`config.mk`:
```
export PLATFORM = asap7
export DESIGN_NAME = inert_intf
export DESIGN_NICKNAME = d
export VERILOG_FILES = /design/src/rtl/inert_intf_pkg.sv /design/src/rtl/inert_intf.sv
export SDC_FILE = /design/constraint.sdc
export NUM_CORES = 1
export LEC_CHECK = 0
export BUFFER_PORTS_ARGS = -buffer_cell BUFx2_ASAP7_75t_R
export CAP_MARGIN = 5
export CORE_MARGIN = 1
export CORE_UTILIZATION = 40
export CORNER = TC
export CTS_CLUSTER_DIAMETER = 30
export DETAILED_ROUTE_END_ITERATION = 10
export PLACE_DENSITY = 0.65
export SLEW_MARGIN = 0
export SYNTH_ARGS = -nofsm -noshare
export SYNTH_HDL_FRONTEND = slang
export SYNTH_SLANG_ARGS = --single-unit
```
`constraint.sdc`:
```
# times in ps, capacitances in fF
create_clock -name clk -period 280 [get_ports clk]
set_clock_uncertainty 5 [all_clocks]
set_input_delay 14 -clock clk [delete_from_list [all_inputs] [get_ports clk]]
set_output_delay 14 -clock clk [all_outputs]
set_load 1 [all_outputs]
```
`src/rtl/inert_intf_pkg.sv`:
```
// Shared types and SPI command words for the inertial sensor sequencer.
package inert_pkg;

   typedef enum logic [3:0] {
      INIT1, INIT2, INIT3, INIT4, INITW, WAIT, PL, PH, ZL, ZH
   } state_t;

   localparam logic [15:0] CMD_INT_EN    = 16'h0D02;
   localparam logic [15:0] CMD_ACCEL_CFG = 16'h1053;
   localparam logic [15:0] CMD_GYRO_CFG  = 16'h1150;
   localparam logic [15:0] CMD_ROUND     = 16'h1460;
   localparam logic [15:0] CMD_RD_PTCHL  = 16'hA200;
   localparam logic [15:0] CMD_RD_PTCHH  = 16'hA300;
   localparam logic [15:0] CMD_RD_AZL    = 16'hAC00;
   localparam logic [15:0] CMD_RD_AZH    = 16'hAD00;

endpackage

```
`src/rtl/inert_intf.sv`:
```
// Inertial sensor sequencer: one-shot config writes, then a 4-read burst per
// data-ready interrupt, presenting pitch rate and AZ to the integrator.
module inert_intf
   import inert_pkg::*;
#(
   parameter int INIT_WAIT_BITS = 16
) (
   input  logic        clk,
   input  logic        rst_n,
   input  logic        INT,
   input  logic        done,
   input  logic [15:0] rd_data,
   output logic        wrt,
   output logic [15:0] cmd,
   output logic        vld,
   output logic [15:0] ptch_rt,
   output logic [15:0] AZ
);

   logic [INIT_WAIT_BITS-1:0] timer;
   logic                      ff1, ff2, ff3;
   logic                      int_evt;
   state_t                    state;
   logic [7:0]                ptch_l, ptch_h, az_l;
   logic                      unused_hi;

   // sensor returns register contents in the low byte only
   assign unused_hi = ^rd_data[15:8];

   always_ff @(posedge clk or negedge rst_n) begin
      if (!rst_n)
         timer <= '0;
      else if (!(&timer))
         timer <= timer + 1'b1;
   end

   always_ff @(posedge clk or negedge rst_n) begin
      if (!rst_n) begin
         ff1 <= 1'b0;
         ff2 <= 1'b0;
         ff3 <= 1'b0;
      end else begin
         ff1 <= INT;
         ff2 <= ff1;
         ff3 <= ff2;
      end
   end

   assign int_evt = ff2 & ~ff3;

   always_ff @(posedge clk or negedge rst_n) begin
      if (!rst_n) begin
         state   <= INIT1;
         wrt     <= 1'b0;
         cmd     <= 16'h0000;
         vld     <= 1'b0;
         ptch_rt <= 16'h0000;
         AZ      <= 16'h0000;
         ptch_l  <= 8'h00;
         ptch_h  <= 8'h00;
         az_l    <= 8'h00;
      end else begin
         wrt <= 1'b0;
         vld <= 1'b0;
         case (state)
            INIT1: if (&timer) begin
               wrt <= 1'b1; cmd <= CMD_INT_EN; state <= INIT2;
            end
            INIT2: if (done) begin
               wrt <= 1'b1; cmd <= CMD_ACCEL_CFG; state <= INIT3;
            end
            INIT3: if (done) begin
               wrt <= 1'b1; cmd <= CMD_GYRO_CFG; state <= INIT4;
            end
            INIT4: if (done) begin
               wrt <= 1'b1; cmd <= CMD_ROUND; state <= INITW;
            end
            INITW: if (done) state <= WAIT;
            // interrupts seen in any other state are dropped, not queued
            WAIT: if (int_evt) begin
               wrt <= 1'b1; cmd <= CMD_RD_PTCHL; state <= PL;
            end
            PL: if (done) begin
               ptch_l <= rd_data[7:0];
               wrt <= 1'b1; cmd <= CMD_RD_PTCHH; state <= PH;
            end
            PH: if (done) begin
               ptch_h <= rd_data[7:0];
               wrt <= 1'b1; cmd <= CMD_RD_AZL; state <= ZL;
            end
            ZL: if (done) begin
               az_l <= rd_data[7:0];
               wrt <= 1'b1; cmd <= CMD_RD_AZH; state <= ZH;
            end
            // both outputs update on the same edge so the integrator never sees a torn sample
            ZH: if (done) begin
               ptch_rt <= {ptch_h, ptch_l};
               AZ      <= {rd_data[7:0], az_l};
               vld     <= 1'b1;
               state   <= WAIT;
            end
            default: state <= INIT1;
         endcase
      end
   end

endmodule

```
Yosys cells after proc, flatten, opt, wreduce, memory -nomap -nowiden. Index checks and enable logic that the tools add are counted.

Register bits: 97. Logic and storage cells: 69. Input port bits: 20. Output and inout bits: 50.

Equal/unequal tests: 18. Reduce and logical (&&, ||, !) cells: 11. Add/sub/neg operators: 1. Multiplexer cells: 24. Bitwise operators: 2.

Operator list (number): 16-bit two-way mux (8); 16-bit case mux with 8 select lines (1); 4-bit two-way mux (9); 4-bit case mux with 9 select lines (1); 9-bit AND reduction (2); 16-bit by 1-bit adder with 16-bit output (second input constant) (1); 4-bit by 3-bit equality test with 1-bit output (second input constant) (4); 2-bit inequality test (second input constant) (8); 16-bit AND reduction (1); 4-bit by 2-bit equality test with 1-bit output (second input constant) (2); 4-bit equality test (second input constant) (2); 2-bit AND reduction (4); 8-bit nonzero test (1); 6-bit OR reduction (1); 4-bit by 1-bit equality test with 1-bit output (second input constant) (1); 4-bit zero test (1); 1-bit two-way mux (4); 1-bit case mux with 3 select lines (1); 2-bit by 1-bit inequality test with 1-bit output (second input constant) (1); 2-bit OR reduction (1); 1-bit bitwise AND (1); 1-bit inverter (1).

Depth between registers and ports, before layout. Gate-level depths: netlist (run 1).

Word-level depth: 4. Mapped depth: 9. Mapped depth without buffers: 7.

Worst setup path before layout (run 1). Ideal clock, no wire load.

Path kind: flip-flop to flip-flop. Start point: reg timer[2]. End point: reg timer[13]. Path buffers: 0. Clock period less this slack: 325.9 ps. Stages on the path, launching flop included: 7. Setup time: 18.9 ps. Slack: -45.9 ps. Required time: 256.1 ps. Data arrival time: 302.0 ps. Cells stage by stage: DFFASRHQNx1 > OR4x1 > OR2x6 > OR3x1 > OR2x2 > OR5x1 > XOR2x2.

Cells in the longest elaborated chain, start to end: 1. Elaborated cells on any way between the ends: 2. Classes of those cells: add/sub: 1; reduce/logical: 1.

RTL lines: from (decl) (RTL line inert_intf.sv:20) `logic [INIT_WAIT_BITS-1:0] timer;`; from (signal assigned) (RTL line inert_intf.sv:34) `timer <= timer + 1'b1;`; 16-bit by 1-bit adder with 16-bit output or 16-bit AND reduction (tied branches) (RTL line inert_intf.sv:34, inert_intf.sv:33).

Several ways; a longest one is shown, not always the timed one. A chain may end at the register's enable or synchronous reset.

Final worst setup path (run 1). Same ends and word-level chain as after synthesis.

==> summary.txt, run 1 <==
Core Util, Final = 55.19%
Global-route wire length before repair = 1917 um
Clock transition at path regs = 31 ps
Launch point of the worst path = timer[2]
Min-Delay Path Class = in2async
Final instance area = 82.55 sq um
Gate Count Post-Synth = 399
WP depth = 6
DP Worst Slack = -14.47 ps
Most common library cells after synthesis = 91 x DFFASRHQNx1, 57 x INVx1, 57 x OA21x2, 54 x NAND2x1, 22 x BUFx2
Avg WL per Cell = 1.626 um
Minimum clock period = 298.9 ps
Final Hold Fails = 0
M4 routed WL = 97 um
Remaining DRCs = 0
Vias = 4286
Syn. warnings = 1
Failing checks = setup timing
CP peak stage delay = 65 ps
DR top layer = M5
Seq cells post-synth = 91
Number of nets with antenna violations after routing = 0
Setup ws final = -18.94 ps
Worst reg2reg path depth = 6
Synthesized area per cell = 0.1539 sq um
Avg Vias per Cell = 5.879
CORE AREA = 149.6 sq um
Critical Path Slowest Stage Cell = DFFASRHQNx1
Register share of total power = 36.7%
Worst Setup Path Type = reg2reg
Gp weighted congestion = 0.5357
Final period util = 106.8%
Die X = 14.39 um
Share of cells above drive strength 1 = 43.51%
Post-synth top area cell = DFFASRHQNx1
CTS buffer count = 9
Clk root buf = BUFx4
Outcome = finished with violations
M3 Wirelength = 586 um
Worst Tran Pin Value = 195.5 ps
Async SR Flop Fraction = 100.0%
Relative slew margins = 38.90%
DR iter-0 viols = 71
GRT Util Overall = 7.128%
Max clock buf depth = 2
Final HPWL from detailed placement = 824.7 um
Worst path buffer plus inverter count = 0
CTS Sinks = 91
Final setup violation count = 15
Leak = 0.06355 uW
Area after DPL = 76.06 sq um
Initial core utilization = 41.04%
CTS tree = built
CP Data Required Time = 326 ps
Largest net degree at the start of global routing = 45
Crit end category = flop
Max Fclk = 3345 MHz
Seq/Total Area, Yosys = 56.19%
Top delay family on crit path = simple AND/OR/NAND/NOR gates
Gr ovfl total = 0
Row count = 45
Aggregate routed wire length = 1185 um
Vias in the first global route = 4036
Router iterations before antenna repair = 3
Max VDD drop = 5.741 mV
Top post-synthesis cells by area = DFFASRHQNx1 56%, OA21x2 9.5%, NAND2x1 7.7%
Count leader, synth = DFFASRHQNx1
Ys flop type = DFFASRHQNx1
Synth cell types = 28
RSZ-0062 raised after global routing = true
Count of nets after finishing = 654
Top-area cell type share of the netlist area = 56.19%
Final Max Tran Viols = 0
Port Buf Inserts = 57
Wl on M2 = 448 um
Cell Int Power = 1174 uW
Logic pwr share = 50.3%
Crit start category = flop
Worst R2R End = timer[13]
Worst reg2reg path startpoint = timer[2]
Synth-to-Final Area Change = 34.46%
IO Count = 70
Hold slack = 4.084 ps
Sw Share = 35.27%
Cell area after synthesis = 61.40 sq um
Psw = 639.7 uW
CTS H-tree depth = 3
Antenna diode count = 0
CP arrival = 345 ps
Max Cap Violations = 0
Reg-to-reg slack, setup = -19 ps
Die area = 207.0 sq um
Die H = 14.39 um
Power Dens Cells = 21970 nW/um^2
CP cell instances = OR4x1, OR2x6, OR3x1, OR2x2, OR5x1, XOR2x2
Crit Path Max Fanout = 4
Worst-Skew Late Latency = 67 ps
Clock share of power = 13.0%
-- worst min-delay path, delay by kind of cell --
family   cells  cell delay (ps)
buf+inv      5               93
-- through the flow --
step           power [uW]  cells  TNS, ps
6_report             1814    729   -170.2
5_1_grt              1884    729   -330.1
4_1_cts              1780    717   -142.7
3_5_place_dp         1524    670   -86.67
3_3_place_gp         1515    670   -53.71
2_1_floorplan        1281    492   -290.9
-- power groups by stage --
| stage | combinational (uW) | sequential (uW) | clock, uW |
|---|---|---|---|
| floorplan | 617 | 664 | 0 |
| global placement | 838 | 677 | 0 |
| detailed placement | 846 | 678 | 0 |
| CTS | 879 | 662 | 240 |
| global route | 958 | 673 | 253 |
| finish | 912 | 665 | 236 |
-- worst max path at each step --
stage	endpoint	slack [ps]
final	timer[13]	-19
after detailed placement	timer[13]	-14
after floorplan	timer[13]	-33
after global routing	timer[13]	-28
after CTS	timer[13]	-19
after global placement	timer[13]	-11
-- registers in the layout, indices dropped and copies added (netlist names) --
| name | count |
|---|---|
| AZ | 16 |
| ptch_rt | 16 |
| timer | 16 |
| cmd | 10 |
| az_l | 8 |
| ptch_h | 8 |
| ptch_l | 8 |
| state | 4 |
| ff1 | 1 |
| ff2 | 1 |
| ff3 | 1 |
| vld | 1 |
| wrt | 1 |
-- cells by family after synthesis --
family,Yosys count,synth area share [%]
buffers and inverters,83,7.243
AO/OA/AOI/OAI,92,15.70
AND/OR/NAND/NOR,121,18.12
XOR/XNOR,10,2.612
other,2,0.1425
flip-flops,91,56.19
-- metal layers --
metal / track usage, % / up-vias
M5: 3.178 / 0
M4: 1.876 / 53
M7: 0 / -
M1: - / 1644
M3: 14.07 / 211
M2: 15.91 / 2378
M6: 0 / 0
-- cells in the final DEF, fill, tap and decap left out, drive strengths merged, types with 9 or more instances in the layout --
cell type    n
TIEHI       91
AND2        14
AOI21        9
DFFASRHQN   91
AND3        10
OA21        57
AO21        12
OR3         16
INV         62
BUF        166
NAND2       54
-- final cells by class --
type / count / area [sq um]
clock buffer: 10 / 1.123
clock inverter: 6 / 1.050
fill: 801 / 67.04
inverter: 58 / 2.654
multi-input combinational: 223 / 23.24
sequential: 91 / 34.50
tap: 90 / 2.624
tie: 95 / 4.155
timing repair buffer: 156 / 13.21
-- repair_timing --
item / 4_1_cts / 5_1_grt
resized for setup: 6 / 17
pin swaps: 5 / 10
gates cloned: 0 / 2
setup buffers: 3 / 6
hold endpoints to repair: 77 / 11
endpoints found under the setup margin: 31 / 56
hold buffers: 28 / 4
Power figures use the tool's default switching activity.
==> run 2: changes to the inputs <==
--- a/config.mk
+++ b/config.mk
@@ -7,11 +7,12 @@
 export LEC_CHECK = 0
 export BUFFER_PORTS_ARGS = -buffer_cell BUFx2_ASAP7_75t_R
 export CAP_MARGIN = 5
-export CORE_MARGIN = 1
+export CORE_MARGIN = 2
 export CORE_UTILIZATION = 40
 export CORNER = TC
 export CTS_CLUSTER_DIAMETER = 30
 export DETAILED_ROUTE_END_ITERATION = 10
+export HOLD_SLACK_MARGIN = 10.0
 export PLACE_DENSITY = 0.65
 export SLEW_MARGIN = 0
 export SYNTH_ARGS = -nofsm -noshare
==> summary.txt, run 2 (synthesized netlist as in run 1, its figures left out) <==
Outcome = finished with violations
Failing checks = setup timing
Dpl cells = 665
Worst reg2reg path depth = 6
Setup TNS = -148.7 ps
CORE AREA = 149.6 sq um
Max Fclk = 3352 MHz
Crit end category = flop
CTS tree = built
Crit start category = flop
Avg WL per Cell = 1.670 um
Non-filler cells in the finished layout = 734
DR iter-0 viols = 53
Worst R2R End = timer[13]
IO Count = 70
Antenna diode count = 0
Vias in the first global route = 3966
CTS H-tree depth = 3
Logic pwr share = 50.4%
Count of nets after finishing = 659
M4 routed WL = 102 um
Clock share of power = 12.9%
Synth-to-Final Area Change = 34.60%
Worst-Skew Late Latency = 66 ps
Max VDD drop = 5.697 mV
Max clock buf depth = 2
CP arrival = 343 ps
Aggregate routed wire length = 1226 um
Max Cap Violations = 0
CTS buffer count = 9
Worst reg2reg path startpoint = timer[2]
CP Data Required Time = 325 ps
Final Max Tran Viols = 0
Register share of total power = 36.7%
DR top layer = M5
Clk root buf = BUFx4
GRT Util Overall = 5.707%
Hold Path Origin = rd_data[0]
Number of nets with antenna violations after routing = 0
Remaining DRCs = 0
Worst Setup Path Type = reg2reg
Gr ovfl total = 0
Final setup violation count = 16
Share of cells above drive strength 1 = 42.24%
Setup ws final = -18.30 ps
Global-route wire length before repair = 1964 um
Hold Path Sink = ptch_l[0]
Sw Share = 34.98%
Die X = 16.39 um
Final period util = 106.5%
Filler cells = 801
Final instance area = 82.64 sq um
Initial core utilization = 41.04%
CTS Sinks = 91
Minimum clock period = 298.3 ps
Power Dens Cells = 21840 nW/um^2
M3 Wirelength = 614 um
Largest net degree at the start of global routing = 37
Psw = 631.2 uW
Pwr Total = 1805 uW
Worst Tran Pin Value = 172.0 ps
Min-Delay Path Class = in2reg
Router iterations before antenna repair = 3
Commonest non-fill, non-tap cells in the layout = 91 x DFFASRHQNx1, 91 x TIEHIx1, 91 x BUFx2
Die H = 16.39 um
Port Buf Inserts = 57
Top Registers = AZ x16, ptch_rt x16, timer x16
Final HPWL from detailed placement = 872 um
Clock transition at path regs = 31 ps
Crit Path Max Fanout = 3
Die area = 268.6 sq um
RSZ-0062 raised after global routing = true
Reg-to-reg slack, setup = -18 ps
Final Hold Fails = 0
Gp weighted congestion = 0.5646
Vias = 4252
Leak = 0.06455 uW
Row count = 45
Relative slew margins = 46.26%
Avg Vias per Cell = 5.793
Area after DPL = 75.57 sq um
Cell Int Power = 1173 uW
Wl on M2 = 452 um
Hold Path Cell Cnt = 5
-- run 2: critical path, cell delays in order, from the launching register on --
cell and delay [ps]:
DFFASRHQNx1 65, OR4x1 47, OR2x6 30, OR3x1 32, OR2x2 29, OR5x1 40
XOR2x2 34
-- run 2: area by class of cell --
cell class	instances	area [sq um]	share of cell area (%)
Inverter	58	2.624	3.176
Timing Repair Buffer	161	13.89	16.81
Clock inverter	6	1.079	1.306
Multi-Input combinational cell	223	22.64	27.40
Sequential cell	91	34.50	41.74
Tap cell	90	2.624	3.176
Tie cell	95	4.155	5.028
Clock buffer	10	1.123	1.359
-- run 2: worst max path at each step --
stage / slack [ps] / start / endpoint / depth (start not counted)
finish: -18 / timer[2] / timer[13] / 6
CTS: -19 / timer[3] / timer[13] / 6
global placement: -11 / timer[3] / timer[13] / 6
floorplan: -33 / timer[1] / timer[13] / 6
detailed placement: -13 / timer[3] / timer[13] / 6
global route: -26 / timer[3] / timer[13] / 6
-- run 2: routing by layer --
layer  global-route usage [%]  vias to the layer above
M5                      2.449                        0
M4                      1.606                       54
M6                          0                        0
M2                      12.37                     2321
M7                          0                        -
M3                      11.46                      223
M1                          -                     1654
-- run 2: metrics by stage --
stage / utilization (%) / setup slack [ps] / hold slack (ps)
after floorplan: - / -33.10 / -12.16
after global placement: 50.52 / -10.94 / 14.54
after detailed placement: 50.52 / -13.29 / 14.54
after CTS: 54.29 / -18.56 / 14.19
after global routing: 55.24 / -25.90 / 13.87
final: 55.24 / -18.30 / 18.41
-- run 2: power by group through the flow --
| stage | clock network, uW | logic (uW) | registers (uW) |
|---|---|---|---|
| finish | 233 | 909 | 662 |
| global route | 250 | 959 | 670 |
| CTS | 239 | 857 | 667 |
| detailed placement | 0 | 837 | 678 |
| global placement | 0 | 830 | 677 |
| floorplan | 0 | 617 | 664 |
-- run 2: repair_timing --
item | CTS | global route
setup buffers | 9 | 10
resized for setup | 4 | 10
hold buffers | 34 | 0
endpoints found under the setup margin | 11 | 32
hold endpoints to repair | 69 | 0
pin swaps | 9 | 9
gates cloned | 0 | 1
==> run 3: changes to the inputs <==
--- a/config.mk
+++ b/config.mk
@@ -5,7 +5,7 @@
 export SDC_FILE = /design/constraint.sdc
 export NUM_CORES = 1
 export LEC_CHECK = 0
-export BUFFER_PORTS_ARGS = -buffer_cell BUFx2_ASAP7_75t_R
+export BUFFER_PORTS_ARGS = -buffer_cell BUFx4_ASAP7_75t_R
 export CAP_MARGIN = 5
 export CORE_MARGIN = 2
 export CORE_UTILIZATION = 40
==> summary.txt, run 3 (synthesized netlist as in run 1, its figures left out) <==
Gp weighted congestion = 0.5624
Row count = 45
Crit end category = flop
Gr ovfl total = 0
Number of nets with antenna violations after routing = 0
Leak = 0.06586 uW
Worst Tran Pin Value = 199.9 ps
RSZ-0062 raised after global routing = true
Router iterations before antenna repair = 4
Setup TNS = -117.8 ps
Largest net degree at the start of global routing = 44
Hold slack = 14.74 ps
Top Registers = AZ x16, ptch_rt x16, timer x16
IO Count = 70
CTS buffer count = 9
Outcome = finished with violations
Clk root buf = BUFx4
Failing checks = setup timing
Reg-to-reg slack, setup = -19 ps
Vias = 4252
CORE AREA = 149.6 sq um
CTS tree = built
Synth-to-Final Area Change = 35.29%
Max clock buf depth = 2
Global-route wire length before repair = 1956 um
Setup ws final = -18.95 ps
M4 routed WL = 100 um
Pwr Total = 1812 uW
Final Hold Fails = 0
Antenna diode count = 0
Core Util, Final = 55.53%
Min-Delay Path Class = in2reg
CP Data Required Time = 324 ps
Critical Path Slowest Stage Cell = DFFASRHQNx1
CTS Sinks = 91
Crit Path Max Fanout = 7
Die H = 16.39 um
Die area = 268.6 sq um
Wl on M2 = 446 um
Port Buf Inserts = 57
Filler cells = 794
Max Cap Violations = 0
Worst Setup Path Type = reg2reg
Final HPWL from detailed placement = 878 um
Final period util = 106.8%
Die X = 16.39 um
Minimum clock period = 299.0 ps
Initial core utilization = 41.04%
Remaining DRCs = 0
CP peak stage delay = 65 ps
CTS H-tree depth = 3
Aggregate routed wire length = 1223 um
Max VDD drop = 5.175 mV
Clock transition at path regs = 28 ps
Worst-Skew Late Latency = 66 ps
Power Dens Cells = 21820 nW/um^2
GRT Util Overall = 5.648%
Final setup violation count = 13
Max Fclk = 3345 MHz
Vias in the first global route = 3988
Relative slew margins = 37.53%
DR iter-0 viols = 107
Final Max Tran Viols = 0
Share of cells above drive strength 1 = 42.63%
M3 Wirelength = 627 um
CP arrival = 343 ps
Commonest non-fill, non-tap cells in the layout = 91 x DFFASRHQNx1, 91 x TIEHIx1, 66 x BUFx4
DP Worst Slack = -13.66 ps
Crit start category = flop
Avg WL per Cell = 1.680 um
Count of nets after finishing = 654
Avg Vias per Cell = 5.841
CP cell instances = OR4x1, OR3x1, OA21x2, OR2x6, OR2x6, INVx6, OA21x2
==> run 3: final cells by class <==
type	instances	area (sq um)	area share, %
Clock buffer	10	0.9914	1.194
Clock inverter	5	0.4811	0.5793
Inverter	58	2.654	3.195
Multi-Input combinational cell	223	23.01	27.70
Sequential cell	91	34.50	41.53
Tap cell	90	2.624	3.160
Tie cell	95	4.155	5.003
Timing Repair Buffer	156	14.65	17.64
==> run 3: timing repair <==
action	CTS	global route
setup endpoints to repair	14	47
setup buffers	3	9
hold buffers	31	2
pin swaps	12	11
cloned	0	3
gates resized for setup	5	15
endpoints found under the hold margin	80	6
==> run 3: power by group <==
group | internal, uW | switching, uW
sequential | 580 | 82.8
combinational | 540 | 403
clock | 71.9 | 134
==> run 3: per-layer routing <==
layer  part of all wire [%]  vias to the layer above  GRT usage, %
M3                       51                      226         11.24
M4                      8.2                       60         1.724
M5                      3.9                        0         2.252
M7                        0                        -             0
M2                       36                     2324         12.38
M1                        -                     1642             -
M6                        0                        0             0
==> run 3: worst paths after layout <==
kind | startpoint | to | cells past startpoint
setup / recovery | timer[15] | cmd[0] | 7
hold / removal | rd_data[3] | ptch_l[3] | 4
setup reg to reg | timer[15] | cmd[0] | 7
hold reg to reg | ff1 | ff2 | 1
max in group asynchronous | rst_n | AZ[9] | 6
min in group asynchronous | rst_n | ptch_rt[3] | 6
==> run 3: through the flow <==
stage	cell area, sq um	std cells
6_report	83.06	728
3_5_place_dp	77.24	666
4_1_cts	81.43	715
5_1_grt	83.06	728
2_1_floorplan	66.05	492
3_3_place_gp	77.24	666
==> run 3: worst max-delay path, delay by kind of cell (launching register included) <==
kind | cells | cell delay (ps)
AOI/OAI and AO/OA | 2 | 53
and+or+nand+nor | 4 | 144
buffers and inverters | 1 | 12
DFF | 1 | 65
